This design was run with modified .lib files in place of the original ASAP7 PDK's. Gate delays, capacitances and power were changed (see the excerpt below), so these are not the results of the original ASAP7. The PDK's .lef, .gds and wire RC files are unchanged.

$ cat src/rtl/dff_capture_arbiter_if.sv
// dff_capture_arbiter_if
// Purpose: groups the request/data/grant/capture signals of the shared
//          capture-register arbiter into one bundle.
// Signals:
//   en      - arbitration enable; low blocks new grants only
//   req     - per-requester capture request, level
//   din     - flat data bus, requester i at [i*DW +: DW]
//   gnt     - one-hot ownership of the shared register
//   ack     - one-hot, one-cycle capture-done pulse
//   q       - shared capture register
//   q_valid - one-cycle pulse, q updated
//   busy    - arbiter is in a transaction
// Modports: master drives requests and data, slave is the arbiter.
interface dff_capture_arbiter_if #(
  parameter int N_REQ = 4,
  parameter int DW    = 8
);
  logic                en;
  logic [N_REQ-1:0]    req;
  logic [N_REQ*DW-1:0] din;
  logic [N_REQ-1:0]    gnt;
  logic [N_REQ-1:0]    ack;
  logic [DW-1:0]       q;
  logic                q_valid;
  logic                busy;

  modport master (
    output en, req, din,
    input  gnt, ack, q, q_valid, busy
  );

  modport slave (
    input  en, req, din,
    output gnt, ack, q, q_valid, busy
  );
endinterface

$ cat src/rtl/dff_capture_arbiter.sv
// dff_capture_arbiter
// Purpose: round-robin arbiter that lets one of N_REQ requesters at a time
//          load its data slice into a single shared capture register, then
//          locks out further captures for HOLD cycles.
// Ports:
//   clk - single clock, all state changes on its rising edge
//   rst - asynchronous, active-high reset
//   bus - dff_capture_arbiter_if.slave (en, req, din in; gnt, ack, q,
//         q_valid, busy out)
//
// state   | meaning
// --------+-----------------------------------------------------------
// IDLE    | no owner; arbitrate when en=1 and any req is set
// CAPTURE | winner granted; next edge loads q, pulses ack/q_valid
// HOLD_ST | lockout after capture; cnt counts down to 0, then release
module dff_capture_arbiter #(
  parameter int N_REQ = 4,
  parameter int DW    = 8,
  parameter int HOLD  = 2
) (
  input  logic                   clk,
  input  logic                   rst,
  dff_capture_arbiter_if.slave   bus
);

  localparam int              PW       = (N_REQ > 1) ? $clog2(N_REQ) : 1;
  localparam logic [PW:0]     N_REQ_W  = (PW+1)'(N_REQ);
  localparam logic [PW-1:0]   LAST_IDX = PW'(N_REQ - 1);
  localparam int              HOLD_M1  = (HOLD > 0) ? HOLD - 1 : 0;
  localparam logic [3:0]      CNT_INIT = 4'(HOLD_M1);
  localparam logic [N_REQ-1:0] ONE     = {{(N_REQ-1){1'b0}}, 1'b1};

  typedef enum logic [1:0] {
    IDLE    = 2'd0,
    CAPTURE = 2'd1,
    HOLD_ST = 2'd2
  } state_t;

  state_t            state_q, state_d;
  logic [N_REQ-1:0]  gnt_q, gnt_d;
  logic [N_REQ-1:0]  ack_q, ack_d;
  logic [DW-1:0]     q_q, q_d;
  logic              q_valid_q, q_valid_d;
  logic [PW-1:0]     ptr_q, ptr_d;
  logic [PW-1:0]     win_q, win_d;
  logic [3:0]        cnt_q, cnt_d;

  // Rotate requests so bit 0 is the requester at ptr; the first set bit of
  // the rotated vector is the offset of the winner from ptr.
  logic [2*N_REQ-1:0] req_dbl;
  logic [N_REQ-1:0]   req_rot;
  logic [PW-1:0]      off;
  logic               found;
  logic [PW:0]        sum;
  logic [PW-1:0]      pick;
  logic [DW-1:0]      cap_data;

  assign req_dbl = {bus.req, bus.req};
  assign req_rot = N_REQ'(req_dbl >> ptr_q);

  always_comb begin
    off   = '0;
    found = 1'b0;
    for (int k = 0; k < N_REQ; k++) begin
      if (!found && req_rot[k]) begin
        found = 1'b1;
        off   = k[PW-1:0];
      end
    end
  end

  // ptr + off, wrapped back into 0..N_REQ-1 (N_REQ need not be a power of 2)
  assign sum  = {1'b0, ptr_q} + {1'b0, off};
  assign pick = (sum >= N_REQ_W) ? PW'(sum - N_REQ_W) : sum[PW-1:0];

  always_comb begin
    cap_data = '0;
    for (int k = 0; k < N_REQ; k++) begin
      if (win_q == k[PW-1:0]) begin
        cap_data = bus.din[k*DW +: DW];
      end
    end
  end

  always_comb begin
    state_d   = state_q;
    gnt_d     = gnt_q;
    ack_d     = '0;
    q_d       = q_q;
    q_valid_d = 1'b0;
    ptr_d     = ptr_q;
    win_d     = win_q;
    cnt_d     = cnt_q;

    unique case (state_q)
      IDLE: begin
        gnt_d = '0;
        if (bus.en && (bus.req != '0)) begin
          win_d   = pick;
          gnt_d   = ONE << pick;
          state_d = CAPTURE;
        end
      end

      // Requests and en are ignored here: once granted, a capture always
      // completes with the data present at the closing edge.
      CAPTURE: begin
        q_d       = cap_data;
        q_valid_d = 1'b1;
        ack_d     = ONE << win_q;
        ptr_d     = (win_q == LAST_IDX) ? '0 : win_q + 1'b1;
        if (HOLD == 0) begin
          state_d = IDLE;
          gnt_d   = '0;
        end else begin
          state_d = HOLD_ST;
          cnt_d   = CNT_INIT;
        end
      end

      HOLD_ST: begin
        if (cnt_q == 4'd0) begin
          state_d = IDLE;
          gnt_d   = '0;
        end else begin
          cnt_d = cnt_q - 4'd1;
        end
      end

      default: begin
        state_d = IDLE;
        gnt_d   = '0;
      end
    endcase
  end

  always_ff @(posedge clk or posedge rst) begin
    if (rst) begin
      state_q   <= IDLE;
      gnt_q     <= '0;
      ack_q     <= '0;
      q_q       <= '0;
      q_valid_q <= 1'b0;
      ptr_q     <= '0;
      win_q     <= '0;
      cnt_q     <= '0;
    end else begin
      state_q   <= state_d;
      gnt_q     <= gnt_d;
      ack_q     <= ack_d;
      q_q       <= q_d;
      q_valid_q <= q_valid_d;
      ptr_q     <= ptr_d;
      win_q     <= win_d;
      cnt_q     <= cnt_d;
    end
  end

  assign bus.gnt     = gnt_q;
  assign bus.ack     = ack_q;
  assign bus.q       = q_q;
  assign bus.q_valid = q_valid_q;
  assign bus.busy    = (state_q != IDLE);

endmodule

$ cat src/flat_wrapper.sv
// flat-port wrapper written by rule: the top's interface ports become plain ports
module dff_capture_arbiter_flat 
#(
  parameter int N_REQ = 4,
  parameter int DW    = 8,
  parameter int HOLD  = 2
)
  (clk, rst, bus_en, bus_req, bus_din, bus_gnt, bus_ack, bus_q, bus_q_valid, bus_busy);
  dff_capture_arbiter_if #(.N_REQ(N_REQ), .DW(DW)) bus_i ();
  input  logic clk;
  input  logic rst;
  input wire logic [$bits(bus_i.en)-1:0] bus_en;
  input wire logic [$bits(bus_i.req)-1:0] bus_req;
  input wire logic [$bits(bus_i.din)-1:0] bus_din;
  output wire logic [$bits(bus_i.gnt)-1:0] bus_gnt;
  output wire logic [$bits(bus_i.ack)-1:0] bus_ack;
  output wire logic [$bits(bus_i.q)-1:0] bus_q;
  output wire logic [$bits(bus_i.q_valid)-1:0] bus_q_valid;
  output wire logic [$bits(bus_i.busy)-1:0] bus_busy;
  assign bus_i.en = bus_en;
  assign bus_i.req = bus_req;
  assign bus_i.din = bus_din;
  assign bus_gnt = bus_i.gnt;
  assign bus_ack = bus_i.ack;
  assign bus_q = bus_i.q;
  assign bus_q_valid = bus_i.q_valid;
  assign bus_busy = bus_i.busy;
  dff_capture_arbiter #(.N_REQ(N_REQ), .DW(DW), .HOLD(HOLD)) u_core (.clk(clk), .rst(rst), .bus(bus_i));
endmodule
$ cat config.mk
export PLATFORM = asap7
export DESIGN_NAME = dff_capture_arbiter_flat
export DESIGN_NICKNAME = d
export VERILOG_FILES = /design/src/rtl/dff_capture_arbiter_if.sv /design/src/rtl/dff_capture_arbiter.sv /design/src/flat_wrapper.sv
export SDC_FILE = /design/constraint.sdc
export NUM_CORES = 1
export LEC_CHECK = 0
export BC_NLDM_LIB_FILES = /design/modified/asap7sc7p5t_AO_RVT_FF_nldm_211120.lib /design/modified/asap7sc7p5t_INVBUF_RVT_FF_nldm_220122.lib /design/modified/asap7sc7p5t_OA_RVT_FF_nldm_211120.lib /design/modified/asap7sc7p5t_SIMPLE_RVT_FF_nldm_211120.lib /design/modified/asap7sc7p5t_SEQ_RVT_FF_nldm_220123.lib
export BUFFER_PORTS_ARGS = -buffer_cell BUFx2_ASAP7_75t_R
export CAP_MARGIN = 25
export CORE_MARGIN = 1
export CORE_UTILIZATION = 30
export CORNER = BC
export CTS_CLUSTER_DIAMETER = 8
export CTS_CLUSTER_SIZE = 30
export DETAILED_ROUTE_END_ITERATION = 10
export HOLD_SLACK_MARGIN = 3.0
export PLACE_DENSITY_LB_ADDON = 0.25
export SKIP_CTS_REPAIR_TIMING = 1
export SLEW_MARGIN = 20
export SYNTH_ARGS = -nofsm -noshare
export SYNTH_HDL_FRONTEND = slang
export SYNTH_SLANG_ARGS = --single-unit
$ cat constraint.sdc
# times in ps, capacitances in fF
create_clock -name clk -period 332 [get_ports clk]
set_clock_uncertainty 5 [all_clocks]
set_input_delay 49.8 -clock clk [delete_from_list [all_inputs] [get_ports clk]]
set_output_delay 49.8 -clock clk [all_outputs]
set_load 1 [all_outputs]
$ cat asap7_excerpts/config.mk
# Excerpt of asap7/config.mk
# A value set with ?= is a default, which the design's own settings replace.
export DONT_USE_CELLS          = *x1p*_ASAP7* *xp*_ASAP7*
export DONT_USE_CELLS          += SDF* ICG*
export IO_PLACER_H             ?= M4
export IO_PLACER_V             ?= M5
export MIN_ROUTING_LAYER       ?= M2
export MIN_CLK_ROUTING_LAYER   ?= M4
export MAX_ROUTING_LAYER       ?= M7
$ cat asap7_excerpts/tech.lef
# Excerpt of asap7/lef/asap7_tech_1x_201209.lef
LAYER M1
  TYPE ROUTING ;
  DIRECTION VERTICAL ;
  PITCH 0.036 ;
  WIDTH 0.018 ;
END M1
LAYER M2
  TYPE ROUTING ;
  DIRECTION HORIZONTAL ;
  WIDTH 0.018 ;
  PITCH 0.045 0.036 ;
END M2
LAYER M3
  TYPE ROUTING ;
  DIRECTION VERTICAL ;
  PITCH 0.036 ;
  WIDTH 0.018 ;
END M3
LAYER M4
  TYPE ROUTING ;
  DIRECTION HORIZONTAL ;
  PITCH 0.048 ;
  WIDTH 0.024 ;
END M4
LAYER M5
  TYPE ROUTING ;
  DIRECTION VERTICAL ;
  PITCH 0.048 ;
  WIDTH 0.024 ;
END M5
LAYER M6
  TYPE ROUTING ;
  DIRECTION HORIZONTAL ;
  PITCH 0.064 ;
  WIDTH 0.032 ;
END M6
LAYER M7
  TYPE ROUTING ;
  DIRECTION VERTICAL ;
  PITCH 0.064 ;
  WIDTH 0.032 ;
  TYPE ROUTING ;
  DIRECTION VERTICAL ;
END M7
# Excerpt of asap7/lef/asap7sc7p5t_28_R_1x_220121a.lef
SITE asap7sc7p5t
  CLASS CORE ;
  SIZE 0.054 BY 0.270 ;
END asap7sc7p5t
$ cat asap7_excerpts/setRC.tcl
# Excerpt of asap7/setRC.tcl
# Resistance in kohm and capacitance in fF, per um of wire. Final timing uses extracted values instead.
set_layer_rc -layer M2 -resistance 4.62311E-02 -capacitance 1.84542E-01
set_layer_rc -layer M3 -resistance 3.63251E-02 -capacitance 1.53955E-01
set_layer_rc -layer M4 -resistance 2.03083E-02 -capacitance 1.89434E-01
set_layer_rc -layer M5 -resistance 1.93005E-02 -capacitance 1.71593E-01
set_layer_rc -layer M6 -resistance 1.18619E-02 -capacitance 1.76146E-01
set_layer_rc -layer M7 -resistance 1.25311E-02 -capacitance 1.47030E-01
set_wire_rc -signal -resistance 3.23151E-02 -capacitance 1.73323E-01
set_wire_rc -clock -resistance 5.13971E-02 -capacitance 1.44549E-01
$ cat asap7_excerpts/modified/cells.lib
/* modified .lib (not the original values) */
/* An excerpt, not the whole library; the values are the modified ones that the flow read. Cells:
   for some kinds of gate, the type with the most total area after synthesis. Some cells of the
   worst setup path after synthesis are included. Delay tables are given for some arcs of that path,
   cut to the rows and columns near its slews and loads. Of an arc's conditions, only those that set
   its delay on the path are kept. Further tables are examples, with their first few index points
   only. Units and nominal conditions, the same in each file, are given once. Everything else is
   left out. */
/* /design/modified/asap7sc7p5t_AO_RVT_FF_nldm_211120.lib (modified) */
library (asap7sc7p5t_AO_RVT_FF_nldm_211120) {
  delay_model : table_lookup;
  capacitive_load_unit (1,ff);
  leakage_power_unit : "1pW";
  time_unit : "1ps";
  voltage_unit : "1V";
  nom_voltage : 0.77;
  lu_table_template (delay_template_7x7_x1) {
    variable_1 : input_net_transition;
    variable_2 : total_output_net_capacitance;
  }
  cell (AO21x1_ASAP7_75t_R) {
    area : 0.08748;
    leakage_power () {
      value : 110.72;
    }
    pin (Y) {
      direction : output;
      function : "(A1 * A2) + (B)";
    }
    pin (A1) {
      direction : input;
      capacitance : 0.818411;
      rise_capacitance : 0.818411;
      fall_capacitance : 0.807308;
    }
    pin (A2) {
      direction : input;
      capacitance : 0.837108;
      rise_capacitance : 0.837108;
      fall_capacitance : 0.836881;
    }
    pin (B) {
      direction : input;
      capacitance : 0.837491;
      rise_capacitance : 0.8274;
      fall_capacitance : 0.837491;
    }
  }
  cell (AO32x1_ASAP7_75t_R) {
    area : 0.11664;
    pin (Y) {
      direction : output;
      function : "(A1 * A2 * A3) + (B1 * B2)";
      timing () {
        related_pin : "A1";
        timing_sense : positive_unate;
        timing_type : combinational;
        when : "(A2 * A3 * !B1 * !B2)";
        cell_rise (delay_template_7x7_x1) {
          index_1 ("5, 10, 20, 40");
          index_2 ("0.72, 1.44");
          values ( \
            "13.6087, 15.683", \
            "14.6082, 16.6887", \
            "16.8451, 18.9161", \
            "19.9554, 22.0525" \
          );
        }
      }
    }
    pin (A1) {
      direction : input;
      capacitance : 0.733832;
      rise_capacitance : 0.727364;
      fall_capacitance : 0.733832;
    }
    pin (A2) {
      direction : input;
      capacitance : 0.620053;
      rise_capacitance : 0.620053;
      fall_capacitance : 0.615632;
    }
    pin (A3) {
      direction : input;
      capacitance : 0.683031;
      rise_capacitance : 0.683031;
      fall_capacitance : 0.678258;
    }
    pin (B1) {
      direction : input;
      capacitance : 0.6414;
      rise_capacitance : 0.64041;
      fall_capacitance : 0.6414;
    }
    pin (B2) {
      direction : input;
      capacitance : 0.584877;
      rise_capacitance : 0.584877;
      fall_capacitance : 0.578101;
    }
  }
}
/* /design/modified/asap7sc7p5t_INVBUF_RVT_FF_nldm_220122.lib (modified) */
library (asap7sc7p5t_INVBUF_RVT_FF_nldm_211120) {
  lu_table_template (delay_template_7x7_x1) {
    variable_1 : input_net_transition;
    variable_2 : total_output_net_capacitance;
  }
  power_lut_template (power_template_7x7_x1) {
    variable_1 : input_transition_time;
    variable_2 : total_output_net_capacitance;
  }
  cell (BUFx2_ASAP7_75t_R) {
    area : 0.0729;
    leakage_power () {
      value : 143.515;
    }
    pin (Y) {
      direction : output;
      function : "A";
      timing () {
        related_pin : "A";
        timing_sense : positive_unate;
        timing_type : combinational;
        cell_rise (delay_template_7x7_x1) {
          index_1 ("10, 20");
          index_2 ("5.76, 11.52");
          values ( \
            "20.9934, 28.8295", \
            "23.7283, 31.5634" \
          );
        }
      }
    }
    pin (A) {
      direction : input;
      capacitance : 0.600124;
      rise_capacitance : 0.600124;
      fall_capacitance : 0.599774;
    }
  }
  cell (INVx1_ASAP7_75t_R) {
    area : 0.04374;
    leakage_power () {
      value : 71.1033;
    }
    pin (Y) {
      direction : output;
      function : "!A";
      internal_power () {
        related_pin : "A";
        rise_power (power_template_7x7_x1) {
          index_1 ("5, 10");
          index_2 ("0.72, 1.44");
          values ( \
            "0.0952295, 0.0980776", \
            "0.0916897, 0.0934038" \
          );
        }
      }
    }
    pin (A) {
      direction : input;
      capacitance : 0.861482;
      rise_capacitance : 0.861434;
      fall_capacitance : 0.861482;
    }
  }
  cell (INVx4_ASAP7_75t_R) {
    area : 0.08748;
    pin (Y) {
      direction : output;
      function : "!A";
      timing () {
        related_pin : "A";
        timing_sense : negative_unate;
        timing_type : combinational;
        cell_rise (delay_template_7x7_x1) {
          index_1 ("20, 40");
          index_2 ("2.88, 5.76");
          values ( \
            "7.02841, 9.54173", \
            "9.31409, 12.6344" \
          );
        }
      }
    }
    pin (A) {
      direction : input;
      capacitance : 3.26756;
      rise_capacitance : 3.26756;
      fall_capacitance : 3.26291;
    }
  }
}
/* /design/modified/asap7sc7p5t_OA_RVT_FF_nldm_211120.lib (modified) */
library (asap7sc7p5t_OA_RVT_FF_nldm_211120) {
  lu_table_template (delay_template_7x7_x1) {
    variable_1 : input_net_transition;
    variable_2 : total_output_net_capacitance;
  }
  cell (OA211x2_ASAP7_75t_R) {
    area : 0.11664;
    pin (Y) {
      direction : output;
      function : "(A1 * B * C) + (A2 * B * C)";
      timing () {
        related_pin : "B";
        timing_sense : positive_unate;
        timing_type : combinational;
        when : "(A1 * !A2 * C)";
        cell_rise (delay_template_7x7_x1) {
          index_1 ("5, 10");
          index_2 ("1.44, 2.88, 5.76");
          values ( \
            "20.9846, 24.002, 29.0175", \
            "22.0549, 25.0714, 30.0891" \
          );
        }
      }
    }
    pin (A1) {
      direction : input;
      capacitance : 0.622341;
      rise_capacitance : 0.617135;
      fall_capacitance : 0.622341;
    }
    pin (A2) {
      direction : input;
      capacitance : 0.655982;
      rise_capacitance : 0.655577;
      fall_capacitance : 0.655982;
    }
    pin (B) {
      direction : input;
      capacitance : 0.50257;
      rise_capacitance : 0.50257;
      fall_capacitance : 0.494835;
    }
    pin (C) {
      direction : input;
      capacitance : 0.51435;
      rise_capacitance : 0.51435;
      fall_capacitance : 0.505013;
    }
  }
  cell (OA222x2_ASAP7_75t_R) {
    area : 0.17496;
    leakage_power () {
      value : 164.653;
    }
    pin (Y) {
      direction : output;
      function : "(A1 * B1 * C1) + (A1 * B1 * C2) + (A1 * B2 * C1) + (A1 * B2 * C2) + (A2 * B1 * C1) + (A2 * B1 * C2) + (A2 * B2 * C1) + (A2 * B2 * C2)";
    }
    pin (A1) {
      direction : input;
      capacitance : 0.750775;
      rise_capacitance : 0.750551;
      fall_capacitance : 0.750775;
    }
    pin (A2) {
      direction : input;
      capacitance : 0.700765;
      rise_capacitance : 0.691705;
      fall_capacitance : 0.700765;
    }
    pin (B1) {
      direction : input;
      capacitance : 0.699347;
      rise_capacitance : 0.699347;
      fall_capacitance : 0.691455;
    }
    pin (B2) {
      direction : input;
      capacitance : 0.646967;
      rise_capacitance : 0.645411;
      fall_capacitance : 0.646967;
    }
    pin (C1) {
      direction : input;
      capacitance : 0.703384;
      rise_capacitance : 0.703384;
      fall_capacitance : 0.695135;
    }
    pin (C2) {
      direction : input;
      capacitance : 0.664986;
      rise_capacitance : 0.663812;
      fall_capacitance : 0.664986;
    }
  }
}
/* /design/modified/asap7sc7p5t_SIMPLE_RVT_FF_nldm_211120.lib (modified) */
library (asap7sc7p5t_SIMPLE_RVT_FF_nldm_250407) {
  lu_table_template (delay_template_7x7) {
    variable_1 : input_net_transition;
    variable_2 : total_output_net_capacitance;
  }
  power_lut_template (power_template_7x7) {
    variable_1 : input_transition_time;
    variable_2 : total_output_net_capacitance;
  }
  cell (AND2x2_ASAP7_75t_R) {
    area : 0.08748;
    cell_leakage_power : 191.004;
    leakage_power () {
      value : 191.004;
    }
    pin (Y) {
      direction : output;
      function : "(A * B)";
      internal_power () {
        related_pin : "B";
        rise_power (power_template_7x7) {
          index_1 ("5, 10, 20");
          index_2 ("1.44, 2.88");
          values ( \
            "0.612122, 0.632563", \
            "0.602867, 0.620734", \
            "0.591218, 0.60227" \
          );
        }
      }
    }
    pin (A) {
      direction : input;
      capacitance : 0.780427;
      rise_capacitance : 0.780427;
      fall_capacitance : 0.764846;
    }
    pin (B) {
      direction : input;
      capacitance : 0.796275;
      rise_capacitance : 0.795072;
      fall_capacitance : 0.796275;
    }
  }
  cell (AND3x1_ASAP7_75t_R) {
    area : 0.08748;
    pin (Y) {
      direction : output;
      function : "(A * B * C)";
      timing () {
        related_pin : "A";
        timing_sense : positive_unate;
        timing_type : combinational;
        cell_rise (delay_template_7x7) {
          index_1 ("20, 40");
          index_2 ("2.88, 5.76");
          values ( \
            "36.5958, 47.4784", \
            "41.4295, 52.5324" \
          );
        }
      }
    }
    pin (A) {
      direction : input;
      capacitance : 0.901584;
      rise_capacitance : 0.900342;
      fall_capacitance : 0.901584;
    }
    pin (B) {
      direction : input;
      capacitance : 0.845177;
      rise_capacitance : 0.845177;
      fall_capacitance : 0.829761;
    }
    pin (C) {
      direction : input;
      capacitance : 0.890675;
      rise_capacitance : 0.890675;
      fall_capacitance : 0.8742;
    }
  }
  cell (NAND2x1_ASAP7_75t_R) {
    area : 0.08748;
    cell_leakage_power : 158.459;
    leakage_power () {
      value : 158.459;
    }
    pin (Y) {
      direction : output;
      function : "(!A) + (!B)";
    }
    pin (A) {
      direction : input;
      capacitance : 1.13293;
      rise_capacitance : 1.13293;
      fall_capacitance : 1.09758;
    }
    pin (B) {
      direction : input;
      capacitance : 1.13458;
      rise_capacitance : 1.13289;
      fall_capacitance : 1.13458;
    }
  }
  cell (NAND2x2_ASAP7_75t_R) {
    area : 0.1458;
    pin (Y) {
      direction : output;
      function : "(!A) + (!B)";
      timing () {
        related_pin : "B";
        timing_sense : negative_unate;
        timing_type : combinational;
        cell_fall (delay_template_7x7) {
          index_1 ("10, 20, 40");
          index_2 ("2.88, 5.76, 11.52");
          values ( \
            "11.1353, 15.2642, 23.2722", \
            "13.7466, 19.0184, 27.4425", \
            "16.9055, 23.9089, 34.7589" \
          );
        }
      }
    }
    pin (A) {
      direction : input;
      capacitance : 2.20404;
      rise_capacitance : 2.20404;
      fall_capacitance : 2.138;
    }
    pin (B) {
      direction : input;
      capacitance : 2.33285;
      rise_capacitance : 2.32885;
      fall_capacitance : 2.33285;
    }
  }
  cell (NOR2x1_ASAP7_75t_R) {
    area : 0.08748;
    cell_leakage_power : 70.1855;
    leakage_power () {
      value : 70.1855;
    }
    pin (Y) {
      direction : output;
      function : "(!A * !B)";
      timing () {
        related_pin : "A";
        timing_sense : negative_unate;
        timing_type : combinational;
        cell_rise (delay_template_7x7) {
          index_1 ("5, 10");
          index_2 ("0.72, 1.44, 2.88");
          values ( \
            "7.41358, 9.47765, 13.5147", \
            "8.74522, 10.8752, 14.9324" \
          );
        }
      }
    }
    pin (A) {
      direction : input;
      capacitance : 1.06765;
      rise_capacitance : 1.0317;
      fall_capacitance : 1.06765;
    }
    pin (B) {
      direction : input;
      capacitance : 1.08211;
      rise_capacitance : 1.08211;
      fall_capacitance : 1.08019;
    }
  }
  cell (OR2x2_ASAP7_75t_R) {
    area : 0.08748;
    cell_leakage_power : 110.003;
    leakage_power () {
      value : 110.003;
    }
    pin (Y) {
      direction : output;
      function : "(A) + (B)";
      timing () {
        related_pin : "A";
        timing_sense : positive_unate;
        timing_type : combinational;
        cell_rise (delay_template_7x7) {
          index_1 ("5, 10, 20");
          index_2 ("1.44, 2.88");
          values ( \
            "16.1406, 18.8021", \
            "17.9042, 20.5588", \
            "21.2281, 23.8825" \
          );
        }
      }
    }
    pin (A) {
      direction : input;
      capacitance : 0.585601;
      rise_capacitance : 0.572741;
      fall_capacitance : 0.585601;
    }
    pin (B) {
      direction : input;
      capacitance : 0.583483;
      rise_capacitance : 0.583483;
      fall_capacitance : 0.5829;
    }
  }
  cell (TIEHIx1_ASAP7_75t_R) {
    area : 0.04374;
    cell_leakage_power : 1.23673;
    leakage_power () {
      value : 1.23673;
    }
    pin (H) {
      direction : output;
      function : "1";
    }
  }
}
/* /design/modified/asap7sc7p5t_SEQ_RVT_FF_nldm_220123.lib (modified) */
library (asap7sc7p5t_SEQ_RVT_FF_nldm_220123) {
  lu_table_template (delay_template_7x7) {
    variable_1 : input_net_transition;
    variable_2 : total_output_net_capacitance;
  }
  power_lut_template (passive_power_template_7x1) {
    variable_1 : input_transition_time;
  }
  cell (DFFASRHQNx1_ASAP7_75t_R) {
    area : 0.37908;
    leakage_power () {
      value : 223.085;
    }
    pin (QN) {
      direction : output;
      function : "IQN";
      timing () {
        related_pin : "CLK";
        timing_sense : non_unate;
        timing_type : rising_edge;
        cell_rise (delay_template_7x7) {
          index_1 ("5, 10");
          index_2 ("0.72, 1.44");
          values ( \
            "43.2244, 47.3567", \
            "44.997, 49.1412" \
          );
        }
      }
    }
    pin (CLK) {
      direction : input;
      capacitance : 0.538373;
      rise_capacitance : 0.538373;
      fall_capacitance : 0.538165;
      internal_power () {
        when : "(!D * !RESETN * !SETN * !QN)";
        rise_power (passive_power_template_7x1) {
          index_1 ("5, 10");
          values ( \
            "0.23415, 0.230762" \
          );
        }
      }
    }
    pin (D) {
      direction : input;
      capacitance : 0.667069;
      rise_capacitance : 0.667069;
      fall_capacitance : 0.663947;
    }
    pin (RESETN) {
      direction : input;
      capacitance : 0.859113;
      rise_capacitance : 0.859113;
      fall_capacitance : 0.856324;
    }
    pin (SETN) {
      direction : input;
      capacitance : 1.24597;
      rise_capacitance : 1.24346;
      fall_capacitance : 1.24597;
    }
    ff (IQN,IQNN) {
      clear : "!SETN";
      clocked_on : "CLK";
      next_state : "!D";
      preset : "!RESETN";
    }
  }
}
Results with the modified .lib:
# Cells and area after synthesis, for the excerpt's cell types
[synth_cell_usage]
columns = ["cell_type", "n", "area_um2"]
rows = [
  ["DFFASRHQNx1", 27, 10.235],
  ["INVx1", 46, 2.012],
  ["AND2x2", 12, 1.050],
  ["OA222x2", 6, 1.050],
  ["NAND2x1", 10, 0.875],
  ["AO21x1", 9, 0.787],
  ["OA211x2", 6, 0.700],
  ["OR2x2", 8, 0.700],
  ["BUFx2", 9, 0.656],
  ["AO32x1", 5, 0.583],
  ["AND3x1", 6, 0.525],
  ["NOR2x1", 4, 0.350],
  ["NAND2x2", 1, 0.146],
  ["INVx4", 1, 0.087],
  ["TIEHIx1", 1, 0.044],
  ["other types (19)", 41, 4.986],
  ["all cells", 192, 24.786],
]

# Cell delays on the worst setup path before layout
# Ideal clock, no wire load.
[synth_launch]
kind = "register -> register"
launch_clk_at_ps = 0.0
[synth_path_arcs]
columns = ["cell_type", "arc", "edges", "input_slew_ps", "fanout", "load_fF", "arc_delay_ps"]
rows = [
  ["DFFASRHQNx1", "CLK to QN", "rise to rise", 0.0, 1, 0.60, 40.8],
  ["BUFx2", "A to Y", "rise to rise", 14.8, 8, 7.04, 24.0],
  ["AND3x1", "A to Y", "rise to rise", 24.0, 2, 3.17, 38.7],
  ["NAND2x2", "B to Y", "rise to fall", 31.6, 3, 4.81, 19.8],
  ["INVx4", "A to Y", "fall to rise", 26.1, 4, 2.62, 7.5],
  ["OA211x2", "B to Y", "rise to rise", 8.8, 3, 2.41, 23.8],
  ["AO32x1", "A1 to Y", "rise to rise", 13.9, 1, 0.67, 15.3],
]
[synth_capture]
arrival_time_ps = 169.9
t_required_ps = 309.7
setup_slack_ps = 139.8

Results with the modified .lib:
==> out/metrics.csv <==
metric,value,unit
seq_area_frac_synth,41.29,%
synth.avg_cell_area,0.1291,sq um
dieHeight,11.09,um
die_x,11.09,um
cts.sinks,27,
clock_latency,40,ps
multi_input_area,11.34,sq um
fill_cells,434,
min_period,267.2,ps
drive_above_1_share,39.33,%
synth-seq-cells,27,
setup.worst_path.end_class,flop,
max_freq,3743,MHz
holdWs,24.97,ps
crit_fanout,15,
slew_headroom,52.96,%
start_util,30.85,%
netlist.area_leader.share,41.29,%
vias,1899,
root_buffer,BUFx2,
rows,33,
reg2reg_depth,5,
outcome,completed,
dieArea,123.0,sq um
core-area,80.35,sq um
holdPathStages,4,
slew_viol_final,0,
firstDrtPassIters,3,
cts_tree,done,
setup_tns,0,ps
path_clk_slew,37,ps
total_leakage_power,0.02197,uW
ys_types,34,
syn_area,24.79,sq um
overflow,0,
port-buffer-count,56,
start_kind,flop,
place_hpwl,403.5,um
ir_drop,3.684,mV
setup-violations-final,0,
grt.total_usage,5.206,%
synthTopCellsByArea,"DFFASRHQNx1, INVx1, AND2x2",
maxCapViolations,0,
finalHoldViolations,0,
synthToLayoutAreaGrowth,26.35,%
routedWlPerCell,1.529,um
layout_setup_ws,64.83,ps
dp_slack,72.97,ps
initialDrtViolationCount,51,
required,365,ps
min_path_type,in -> reg,
design_area,31.32,sq um
final.period_utilization,80.47,%
drt-total-wl,509,um
grt_pass1_vias,1839,
htreeDepth,1,
nets,307,
yosys.area.top_type,DFFASRHQNx1,
rsz0062_at_grt,false,
clk_path_buf_depth,2,
grt_pass1_wl,825,um
antenna_cells,0,
drt-vias-per-instance,5.703,
io_pins,57,
ant_nets,0,
drc,0,
setup.worst_path.class,reg -> reg,
place_area,31.04,sq um
synthCells,192,
p_per_area,17730,mW/mm^2
grt_start_max_net_pins,28,
seqCellArea,10.24,sq um
cts_made_buffers,3,
synth_warnings,1,
tightestPinTransition,150.5,ps
arrival,301,ps
globalplace.congestion,0.5632,
-- cell usage in the layout (no fill, tap or decap), types with 8 or more instances in the layout --
cell,n
AO21x1,9
NAND2x1,10
OR2x2,8
OAI21x1,8
INVx1,46
AND2x2,12
DFFASRHQNx1,27
TIEHIx1,27
BUFx2,59
-- worst max-delay path, cell delays in order (launching register included) --
cell	delay, ps
DFFASRHQNx1	81
NAND2x1	27
BUFx3	28
INVx1	48
OA211x2	56
AO21x1	14
-- flip-flops by register name (all words and copies together), names as in the netlist --
| register | cells |
|---|---|
| u_core.cnt_q | 4 |
| u_core.bus.gnt | 4 |
| u_core.bus.q | 8 |
| u_core.bus.q_valid | 1 |
| u_core.bus.ack | 4 |
| u_core.state_q | 2 |
| u_core.win_q | 2 |
| u_core.ptr_q | 2 |
-- path summary, 6_finish.rpt --
path	start	endpoint	slack, ps
max	u_core.state_q[1]	u_core.bus.q[6]	65
min	bus_din[28]	u_core.bus.q[4]	25
max reg2reg	u_core.state_q[1]	u_core.bus.q[6]	65
min reg2reg	u_core.bus.q[1]	u_core.bus.q[1]	43
max in group asynchronous	rst	u_core.bus.q[6]	261
min in group asynchronous	rst	u_core.cnt_q[2]	25
-- metrics by stage --
stage,cells,power (uW),util [%]
after floorplan,218,456.9,-
after global placement,329,512.3,38.63
after detailed placement,329,511.2,38.63
after CTS,333,559.3,38.98
after global routing,333,579.7,38.98
final,333,555.4,38.98
-- power breakdown --
| group | switching [uW] | internal [uW] | leakage [uW] |
|---|---|---|---|
| Sequential | 46.5 | 116 | 0.00353 |
| Combinational | 186 | 158 | 0.0181 |
| Clock | 39.8 | 9.06 | 0.000286 |
-- cell usage after synthesis --
master and instances:
OR4x2 1, OR4x1 1, TIEHIx1 1, NOR2x1 4
AO21x1 9, NAND3x1 1, DFFASRHQNx1 27, NOR3x1 1
NAND2x1 10, OR3x1 4, INVx1 46, INVx4 1
OA211x2 6, AO221x1 1, AO211x2 1, BUFx3 3
AOI211x1 2, OA222x2 6, AND4x1 2, OR2x2 8
BUFx2 9, OA33x2 1, OA21x2 4, OAI22x1 1
AO22x1 1, NAND2x2 1, AO22x2 1, AND3x1 6
OA22x2 1, AO32x1 5, AND2x2 12, AOI21x1 6
BUFx6f 1, OAI21x1 8
-- routing by layer --
layer | global-route usage [%] | wire length [um] | vias to the layer above | part of all wire (%)
M1 | - | - | 756 | -
M2 | 11.08 | 201 | 1015 | 39
M3 | 10.04 | 239 | 86 | 47
M4 | 1.248 | 27 | 42 | 5.3
M5 | 3.208 | 40 | 0 | 7.9
M6 | 0 | 0 | 0 | 0
M7 | 0 | 0 | - | 0
-- cell type report --
class / count / area share [%]
repair buffers: 58 / 13.59
clock inverters: 1 / 0.1862
tie cells: 27 / 3.771
clock buffers: 3 / 0.6983
inverters: 47 / 6.704
flip-flops and latches: 27 / 32.68
multi-input cells: 104 / 36.22
well taps: 66 / 6.145
-- cell families (layout without fill, tap and decap cells) --
kind of cell           Yosys count  in the layout  synth area share (%)
AOI/OAI and AO/OA               53             53                 26.65
buffers and inverters           60            109                 12.76
DFF                             27             27                 41.29
other                            1             27                0.1765
and+or+nand+nor                 51             51                 19.12
Note: power is estimated with default switching activity, not from simulation.
